$ cat src/rtl/ym3438_pkg.sv
// Shared constants and types for the YM3438 LFO/phase register feeder.
// Slot ordering: slot = op*6 + ch, 24 slots per sample frame.
package ym3438_pkg;

    localparam int NUM_CH    = 6;
    localparam int NUM_SLOTS = 24;
    localparam logic [4:0] LAST_SLOT = 5'(NUM_SLOTS - 1);

    localparam logic [7:0] REG_TEST    = 8'h21;
    localparam logic [7:0] REG_LFO     = 8'h22;
    localparam logic [7:0] REG_MODE    = 8'h27;
    localparam logic [7:0] REG_FNUM_LO = 8'hA0;
    localparam logic [7:0] REG_FNUM_HI = 8'hA4;
    localparam logic [7:0] REG_CH3_LO  = 8'hA8;
    localparam logic [7:0] REG_CH3_HI  = 8'hAC;
    localparam logic [7:0] REG_PMS_AMS = 8'hB4;

    typedef struct packed {
        logic [1:0]  ams;
        logic [2:0]  pms;
        logic [2:0]  block;
        logic [10:0] fnum;
    } chan_regs_t;

    typedef struct packed {
        logic [1:0] op;
        logic [2:0] ch;
    } slot_pos_t;

    function automatic slot_pos_t slot_pos(input logic [4:0] s);
        slot_pos_t p;
        p.ch = 3'(s % 5'd6);
        p.op = 2'(s / 5'd6);
        return p;
    endfunction

endpackage

$ cat src/rtl/ym3438_lfo_regs_chan_file.sv
// Six-entry per-channel {ams, pms, block, fnum} store with one write port and
// one combinational read port; a same-edge read sees the pre-write contents.
module ym3438_lfo_regs_chan_file
    import ym3438_pkg::*;
(
    input  logic        clk,
    input  logic        rst,
    input  logic        wr_freq,
    input  logic        wr_mod,
    input  logic [2:0]  wr_ch,
    input  logic [2:0]  wr_block,
    input  logic [10:0] wr_fnum,
    input  logic [2:0]  wr_pms,
    input  logic [1:0]  wr_ams,
    input  logic [2:0]  rd_ch,
    output chan_regs_t  rd_data
);

    chan_regs_t regs [NUM_CH];

    always_ff @(posedge clk or posedge rst) begin
        if (rst) begin
            for (int i = 0; i < NUM_CH; i++) regs[i] <= '0;
        end else begin
            // block and fnum land together so the pair is never seen half-updated
            if (wr_freq) begin
                regs[wr_ch].block <= wr_block;
                regs[wr_ch].fnum  <= wr_fnum;
            end
            if (wr_mod) begin
                regs[wr_ch].ams <= wr_ams;
                regs[wr_ch].pms <= wr_pms;
            end
        end
    end

    assign rd_data = regs[rd_ch];

endmodule

$ cat src/rtl/ym3438_lfo_regs.sv
// CPU write capture and slot-ordered replay of fnum/block/pms/ams for the LFO path.
// Optional: define YM3438_CH3_SPECIAL_EN for per-operator channel-3 frequencies.
module ym3438_lfo_regs
    import ym3438_pkg::*;
(
    input  logic        MCLK,
    input  logic        IC,
    input  logic        c1,
    input  logic        wr_en,
    input  logic [8:0]  wr_addr,
    input  logic [7:0]  wr_data,
    output logic [3:0]  lfo,
    output logic [7:0]  reg_21,
    output logic [10:0] fnum,
    output logic [2:0]  block,
    output logic [2:0]  pms,
    output logic [1:0]  ams,
    output logic [4:0]  slot,
    output logic        fsm_sel23
);

    logic       bank;
    logic [7:0] ra;
    logic [1:0] idx;
    logic       idx_ok;
    logic [2:0] wr_ch;
    logic       hit_fnum_lo, hit_fnum_hi, hit_pms;

    logic [5:0]  latch;
    logic [1:0]  mode;
    logic [4:0]  slot_nxt;
    slot_pos_t   nxt_pos;
    chan_regs_t  rd_entry;
    logic [10:0] sel_fnum;
    logic [2:0]  sel_block;

    assign bank   = wr_addr[8];
    assign ra     = wr_addr[7:0];
    assign idx    = ra[1:0];
    assign idx_ok = (idx != 2'd3);
    assign wr_ch  = bank ? ({1'b0, idx} + 3'd3) : {1'b0, idx};

    assign hit_fnum_lo = wr_en && idx_ok && ((ra & 8'hFC) == REG_FNUM_LO);
    assign hit_fnum_hi = wr_en && idx_ok && ((ra & 8'hFC) == REG_FNUM_HI);
    assign hit_pms     = wr_en && idx_ok && ((ra & 8'hFC) == REG_PMS_AMS);

    assign slot_nxt  = (slot == LAST_SLOT) ? 5'd0 : slot + 5'd1;
    assign nxt_pos   = slot_pos(slot_nxt);
    assign fsm_sel23 = (slot == LAST_SLOT);

    ym3438_lfo_regs_chan_file u_chan_file (
        .clk      (MCLK),
        .rst      (IC),
        .wr_freq  (hit_fnum_lo),
        .wr_mod   (hit_pms),
        .wr_ch    (wr_ch),
        .wr_block (latch[5:3]),
        .wr_fnum  ({latch[2:0], wr_data}),
        .wr_pms   (wr_data[2:0]),
        .wr_ams   (wr_data[5:4]),
        .rd_ch    (nxt_pos.ch),
        .rd_data  (rd_entry)
    );

`ifdef YM3438_CH3_SPECIAL_EN
    logic [5:0]  ch3_latch;
    logic [13:0] ch3_freq [0:2];
    logic [1:0]  ch3_op;
    logic        hit_ch3_lo, hit_ch3_hi;

    // A9/AD feed op0, AA/AE op1, A8/AC op2
    assign ch3_op     = (idx == 2'd0) ? 2'd2 : idx - 2'd1;
    assign hit_ch3_lo = wr_en && !bank && idx_ok && ((ra & 8'hFC) == REG_CH3_LO);
    assign hit_ch3_hi = wr_en && !bank && idx_ok && ((ra & 8'hFC) == REG_CH3_HI);

    always_ff @(posedge MCLK or posedge IC) begin
        if (IC) begin
            ch3_latch <= '0;
            for (int i = 0; i < 3; i++) ch3_freq[i] <= '0;
        end else begin
            if (hit_ch3_hi) ch3_latch <= wr_data[5:0];
            if (hit_ch3_lo) ch3_freq[ch3_op] <= {ch3_latch, wr_data};
        end
    end

    always_comb begin
        sel_fnum  = rd_entry.fnum;
        sel_block = rd_entry.block;
        if (mode != 2'd0 && nxt_pos.ch == 3'd2 && nxt_pos.op != 2'd3) begin
            sel_fnum  = ch3_freq[nxt_pos.op][10:0];
            sel_block = ch3_freq[nxt_pos.op][13:11];
        end
    end
`else
    logic unused_mode;
    assign unused_mode = ^{mode, nxt_pos.op};

    always_comb begin
        sel_fnum  = rd_entry.fnum;
        sel_block = rd_entry.block;
    end
`endif

    always_ff @(posedge MCLK or posedge IC) begin
        if (IC) begin
            reg_21 <= '0;
            lfo    <= '0;
            mode   <= '0;
            latch  <= '0;
            slot   <= '0;
            fnum   <= '0;
            block  <= '0;
            pms    <= '0;
            ams    <= '0;
        end else begin
            if (wr_en && !bank) begin
                case (ra)
                    REG_TEST: reg_21 <= wr_data;
                    REG_LFO:  lfo    <= wr_data[3:0];
                    REG_MODE: mode   <= wr_data[7:6];
                    default:  ;
                endcase
            end
            if (hit_fnum_hi) latch <= wr_data[5:0];
            // outputs move with the slot and reflect the slot being entered
            if (c1) begin
                slot  <= slot_nxt;
                fnum  <= sel_fnum;
                block <= sel_block;
                pms   <= rd_entry.pms;
                ams   <= rd_entry.ams;
            end
        end
    end

endmodule

$ cat config.mk
export PLATFORM = ihp-sg13g2
export DESIGN_NAME = ym3438_lfo_regs
export DESIGN_NICKNAME = d
export VERILOG_FILES = /design/src/rtl/ym3438_pkg.sv /design/src/rtl/ym3438_lfo_regs_chan_file.sv /design/src/rtl/ym3438_lfo_regs.sv
export SDC_FILE = /design/constraint.sdc
export NUM_CORES = 1
export LEC_CHECK = 0
export BUFFER_PORTS_ARGS = -buffer_cell sg13g2_buf_1
export CORE_UTILIZATION = 56
export CTS_CLUSTER_DIAMETER = 40
export CTS_CLUSTER_SIZE = 6
export DETAILED_ROUTE_END_ITERATION = 10
export GPL_ROUTABILITY_DRIVEN = 0
export GPL_TIMING_DRIVEN = 0
export PLACE_DENSITY = 0.79
export SYNTH_ARGS = -nofsm -noshare
export SYNTH_HDL_FRONTEND = slang
export SYNTH_SLANG_ARGS = --single-unit
$ cat constraint.sdc
create_clock -name MCLK -period 6.15 [get_ports MCLK]
set_clock_uncertainty 0.05 [all_clocks]
set_input_delay 0 -clock MCLK [delete_from_list [all_inputs] [get_ports MCLK]]
set_output_delay 0 -clock MCLK [all_outputs]
set_load 0.05 [all_outputs]
; ---- Word-level counts from Yosys, hierarchy flattened
; Cells that the tools add are included.
; Widths: inputs -> output; s select.
[op_classes]
eq_ne = 7
magnitude_cmp = 3
n_mux = 19
n_bitwise = 2
reduce_logical = 9
n_div = 1
n_addsub = 2
[ops]
columns = operator, count
row1 = $bwmux 114, 4
row2 = $demux 19 s3, 4
row3 = $mux 114, 2
row4 = $bmux 19 s3, 1
row5 = $mux 19, 3
row6 = $eq 6x6->1 const B, 3
row7 = $mux 17, 1
row8 = $eq 8x6->1 const B, 2
row9 = $mux 14, 1
row10 = $mux 11, 1
row11 = $ge 4x4->1 const B, 2
row12 = $not 3->4, 2
row13 = $logic_and 1x1->1, 6
row14 = $add 5x1->5 const B, 1
row15 = $eq 5x5->1 const B, 1
row16 = $mod 5x3->5 const B, 1
row17 = $mux 5, 1
row18 = $lt 4x1->1 const B, 1
row19 = $reduce_and 2->1, 2
row20 = $add 2x2->3 const B, 1
row21 = $mux 3, 1
row22 = $ne 2x2->1 const B, 1
row23 = $logic_not 1->1, 1
[word_totals]
inputBits = 21
regBits = 156
out_inout_bits = 37
elab_cells = 75

; ---- Longest topological paths before layout
[logic_depth]
depth_word = 13
ltp_mapped = 9
mapped_depth_nobuf = 6

; ---- By module
; A second synthesis with hierarchy kept.
[hier_totals]
hier_cells = 533
hier_area_um2 = 13099.2
[by_module_without_submodules]
columns = module, seq_area_each_um2, area_per_inst_um2, cells_each, n_inst
row1 = ym3438_lfo_regs_chan_file, 5584.7, 9728.1, 390, 1
row2 = ym3438_lfo_regs, 2057.5, 3371.1, 143, 1

; ---- Least setup slack after synthesis
; OpenSTA, ideal clock, no wires.
[synth_path]
path_type = register to register
start = reg slot[4]
end = reg fnum[1]
stages_incl_launch_ff = 10
setup_time_ps = 128
arrival_ps = 1330
period_less_slack_ps = 1508
n_path_buf = 3
required_ps = 5972
slack_ps = 4642
path_cell_list = dfrbpq_1 buf_8 xor2_1 a21o_1 a22oi_1 and2_1 buf_8 buf_8 mux4_1 o21ai_1
[synth_via]
elab_chain_len = 7
word_cells_on_any_way = 8
cone_classes = 1 x add/sub / 1 x div / 1 x eq/ne / 4 x mux / 1 x bitwise
[synth_rtl]
columns = item, line
row1 = start: declaration, ym3438_lfo_regs.sv:18  ; output logic [4:0] slot,
row2 = start signal: assignment, ym3438_lfo_regs.sv:127  ; slot <= slot_nxt;
row3 = $add 5x1->5 / $eq 5x5->1 (equally long branches), ym3438_lfo_regs.sv:47  ; assign slot_nxt = (slot == LAST_SLOT) ? 5'd0 : slot + 5'd1;
row4 = $mux 5 *, ym3438_lfo_regs.sv:47
row5 = $mod 5x3->5 *, ym3438_pkg.sv:32  ; p.ch = 3'(s % 5'd6);
row6 = $not 3->4 (implied by the code) *, ym3438_lfo_regs_chan_file.sv:37  ; assign rd_data = regs[rd_ch];
row7 = $bmux 19 s3 *, ym3438_lfo_regs_chan_file.sv:37
row8 = $mux 19 (implied by the code) * (2 in series), ym3438_lfo_regs_chan_file.sv:37
row9 = end signal: assignment, ym3438_lfo_regs.sv:128  ; fnum <= sel_fnum;
row10 = end: declaration, ym3438_lfo_regs.sv:14  ; output logic [10:0] fnum,
; Mark *: on every way between the ends. The rest lies on a longest branch, timed or not. The select of a mux whose other input is x is not followed.
; A chain may end at the register's enable or synchronous reset.

; ---- Final worst setup path
; Ends and elaborated chain as after synthesis.

==> results.md <==
* Routed wl Metal3 at 10.8 mm
* Final Setup Violations at 0
* CP cell instances: buf_8 -> buf_1 -> xor2_1 -> a21o_1 -> a22oi_1 -> and2_1 -> buf_8 -> buf_8 -> buf_1 -> mux4_1 -> o21ai_1
* CP Capture Type: flop
* Critical path's most frequent cell: buf_8
* Core Rows at 40
* Clock Sinks at 156
* Area Overhead vs Synth at 18.8%
* Ranking of synthesized cells by area: dfrbpq_1 58%, mux2_1 19%, mux4_1 5.5%
* Setup crit start kind: flop
* CTS resizes at 0
* Worst Path Required at 6.33 ns
* Die Y at 189 um
* CTS root buf: buf_8
* I/O Pins at 58
* Post-DR wirelength/cell at 34.3 um
* Worst skew pair latency at 0.36 ns
* Synth Net Count at 605
* Mapped Avg Cell Area at 22.7 um^2
* WP buf/inv at 5
* Iter 0 DRT Violations at 343
* CP max stage delay at 0.34 ns
* Peak supply drop at 3970 uV
* P_leak at 593 nW
* Synthesized area at 13200 um^2
* WL Metal2 at 13.2 mm
* CTS Buf Count at 49
* Vias/cell at 6.75
* Htree depth at 5
* RSZ-0062 raised after global routing: no
* Synth area leader: dfrbpq_1
* Total wire length at 25.8 mm
* Number of synthesized register bits at 156
* Fin util at 0.680
* Vias in the first global route at 5406
* Setup TNS at 0 ns
* Number of detailed-route iterations in the first pass at 4
* Die width at 189 um
* Metal4 routed WL at 1.71 mm
* Worst min path class: input port to flop
* Proportion of layout cells with a drive suffix above 1 at 0.110
* FMAX at 0.475 GHz
* Final std cells w/o fill at 753
* CP Data Arrival Time at 2.28 ns
* GR Overflow Total at 0
* Port Buffers at 47
* Initial antenna violation count at 0
* Placed cells at 686
* Starting density of the core at 0.572
* Pins over their slew limit at 0
* DRC viols at 0
* Worst slew margin at 0.854
* Dpl hpwl at 19.0 mm
* Via count at 5081
* Violated checks: max-fanout violations
* Crit path max-delay cell type: mux4_1
* Status: finished with violations
* Final Critical Period at 2.10 ns
* Antenna-violating nets left at 0
* CP top delay family: buffers and inverters
* Period utilization at 0.342
* Register area share after synthesis at 0.577
* Clock-pin slew on the worst setup and hold paths at 0.03 ns
* # nets final at 772
* First-pass GRT wire length at 39.9 mm
* Ys Warns at 1
* Cell variety after synth at 32
* Die area at 35600 um^2
* Max-cap viol count at 0
* CP Class: flop to flop
* Core ar. at 23200 um^2
* Power density over the cells at 209 nW/um^2
* Post-synth top area share at 0.577
* Number of antenna diodes at 0
* Overall Power at 3.29 mW
* Pin count of the biggest net entering global routing at 17
* Max Fanout on Critical Path at 8
* Hold Violations, Final at 0
* Clk buf depth at 3
* Worst-margin pin slew at 0.366 ns
* Syn Inst Count at 584
* Global Route Usage Sum at 0.0985
* Tap cell count at 0
* Max-fanout violation count at 1
* CTS tree: done
[sequential cells by signal, summed over array words and instances (netlist names)]
signal,flops
ams,2
block,3
fnum,11
latch,6
lfo,4
pms,3
reg_21,8
slot,5
u_chan_file.regs,114
[metal layers]
metal / up-vias / share of wire / GRT usage
Metal5: - / 0.0025 / 0
Metal4: 2 / 0.066 / 0.00927
Metal3: 177 / 0.42 / 0.144
Metal1: 2469 / - / -
Metal2: 2433 / 0.51 / 0.254
[synth_stat cells]
library cell  instances
xnor2_1               3
dfrbpq_1            156
nor2_1                3
nor4_1                1
buf_8                 8
xor2_1                3
and4_1                1
nor4_2                2
a22oi_1              22
buf_2                 9
nor2b_2               3
mux4_1               19
nand3_1               5
and2_1                4
or2_1                 2
o21ai_1              34
nand2_2               4
buf_1                34
mux2_1              139
nor2_2                4
nand2_1              19
nor3_1                4
and3_1                1
a21o_1                4
nor2b_1               5
inv_4                 1
nand2b_1              2
nand3b_1              3
a21oi_1               1
inv_1                82
nand4_1               3
buf_4                 3
[cells by family (layout without fill, tap and decap cells)]
logic type             count (synthesis)  count (layout)  synth area share
flip-flops                           156             156             0.577
multiplexers                         158             158             0.245
XOR/XNOR                               6               6           0.00658
AND/OR/NAND/NOR                       66              66            0.0481
buffers and inverters                137             306            0.0769
AO/OA/AOI/OAI                         61              61            0.0459
[timing repair]
item                                   CTS  global route
setup buffers                            0             0
hold buffers                            14             0
endpoints found under the hold margin   68             0
[cell usage in the layout, fill, tap and decap left out, drive strengths merged]
master / count
nor2: 7
nor2b: 8
a21oi: 1
dfrbpq: 156
nand2: 23
mux4: 19
nor3: 4
inv: 87
a22oi: 22
and2: 4
mux2: 139
xnor2: 3
dlygate4sd3: 14
nor4: 3
xor2: 3
and3: 1
a21o: 4
and4: 1
nand2b: 2
nand3b: 3
nand3: 5
nand4: 3
o21ai: 34
or2: 2
buf: 205
[power by group]
group,switching [mW],internal [mW],total (mW)
sequential,0.0207,1.45,1.47
clock,0.337,0.772,1.11
combinational,0.356,0.360,0.717
total,0.713,2.58,3.29
[worst paths after layout]
path / from / endpoint / slack, ns / cells after the start
max in group asynchronous: IC / u_chan_file.regs[27] / 5.31 / 6
max: slot[4] / fnum[1] / 4.05 / 11
min: wr_addr[2] / u_chan_file.regs[10] / 0.08 / 5
min reg2reg: u_chan_file.regs[41] / u_chan_file.regs[41] / 0.26 / 2
max reg2reg: slot[4] / fnum[1] / 4.05 / 11
min in group asynchronous: IC / u_chan_file.regs[93] / 0.14 / 4
[cell type report]
class	count	area [um^2]
buffer	54	561
clock buffer	49	1500
clock inverter	4	21.8
fill	977	7420
inverter	83	457
multi-input combinational	291	4580
sequential	156	7640
timing repair buffer	116	969
[through the flow]
step | hold WS [ns] | worst slack (ns) | area (um^2)
after floorplan | 0.0456 | 3.24 | 13200
after global placement | 0.185 | 2.35 | 13600
after detailed placement | 0.183 | 4.06 | 14000
after CTS | 0.0523 | 4.01 | 15700
after global routing | 0.0696 | 3.91 | 15700
final | 0.0759 | 4.05 | 15700
[tightest hold or removal path, delay by kind of cell]
kind	cells	cell delay [ns]
simple gates	3	0.25
mux	1	0.11
buf+inv	1	0.07
Note: power is estimated with default switching activity, not from simulation.
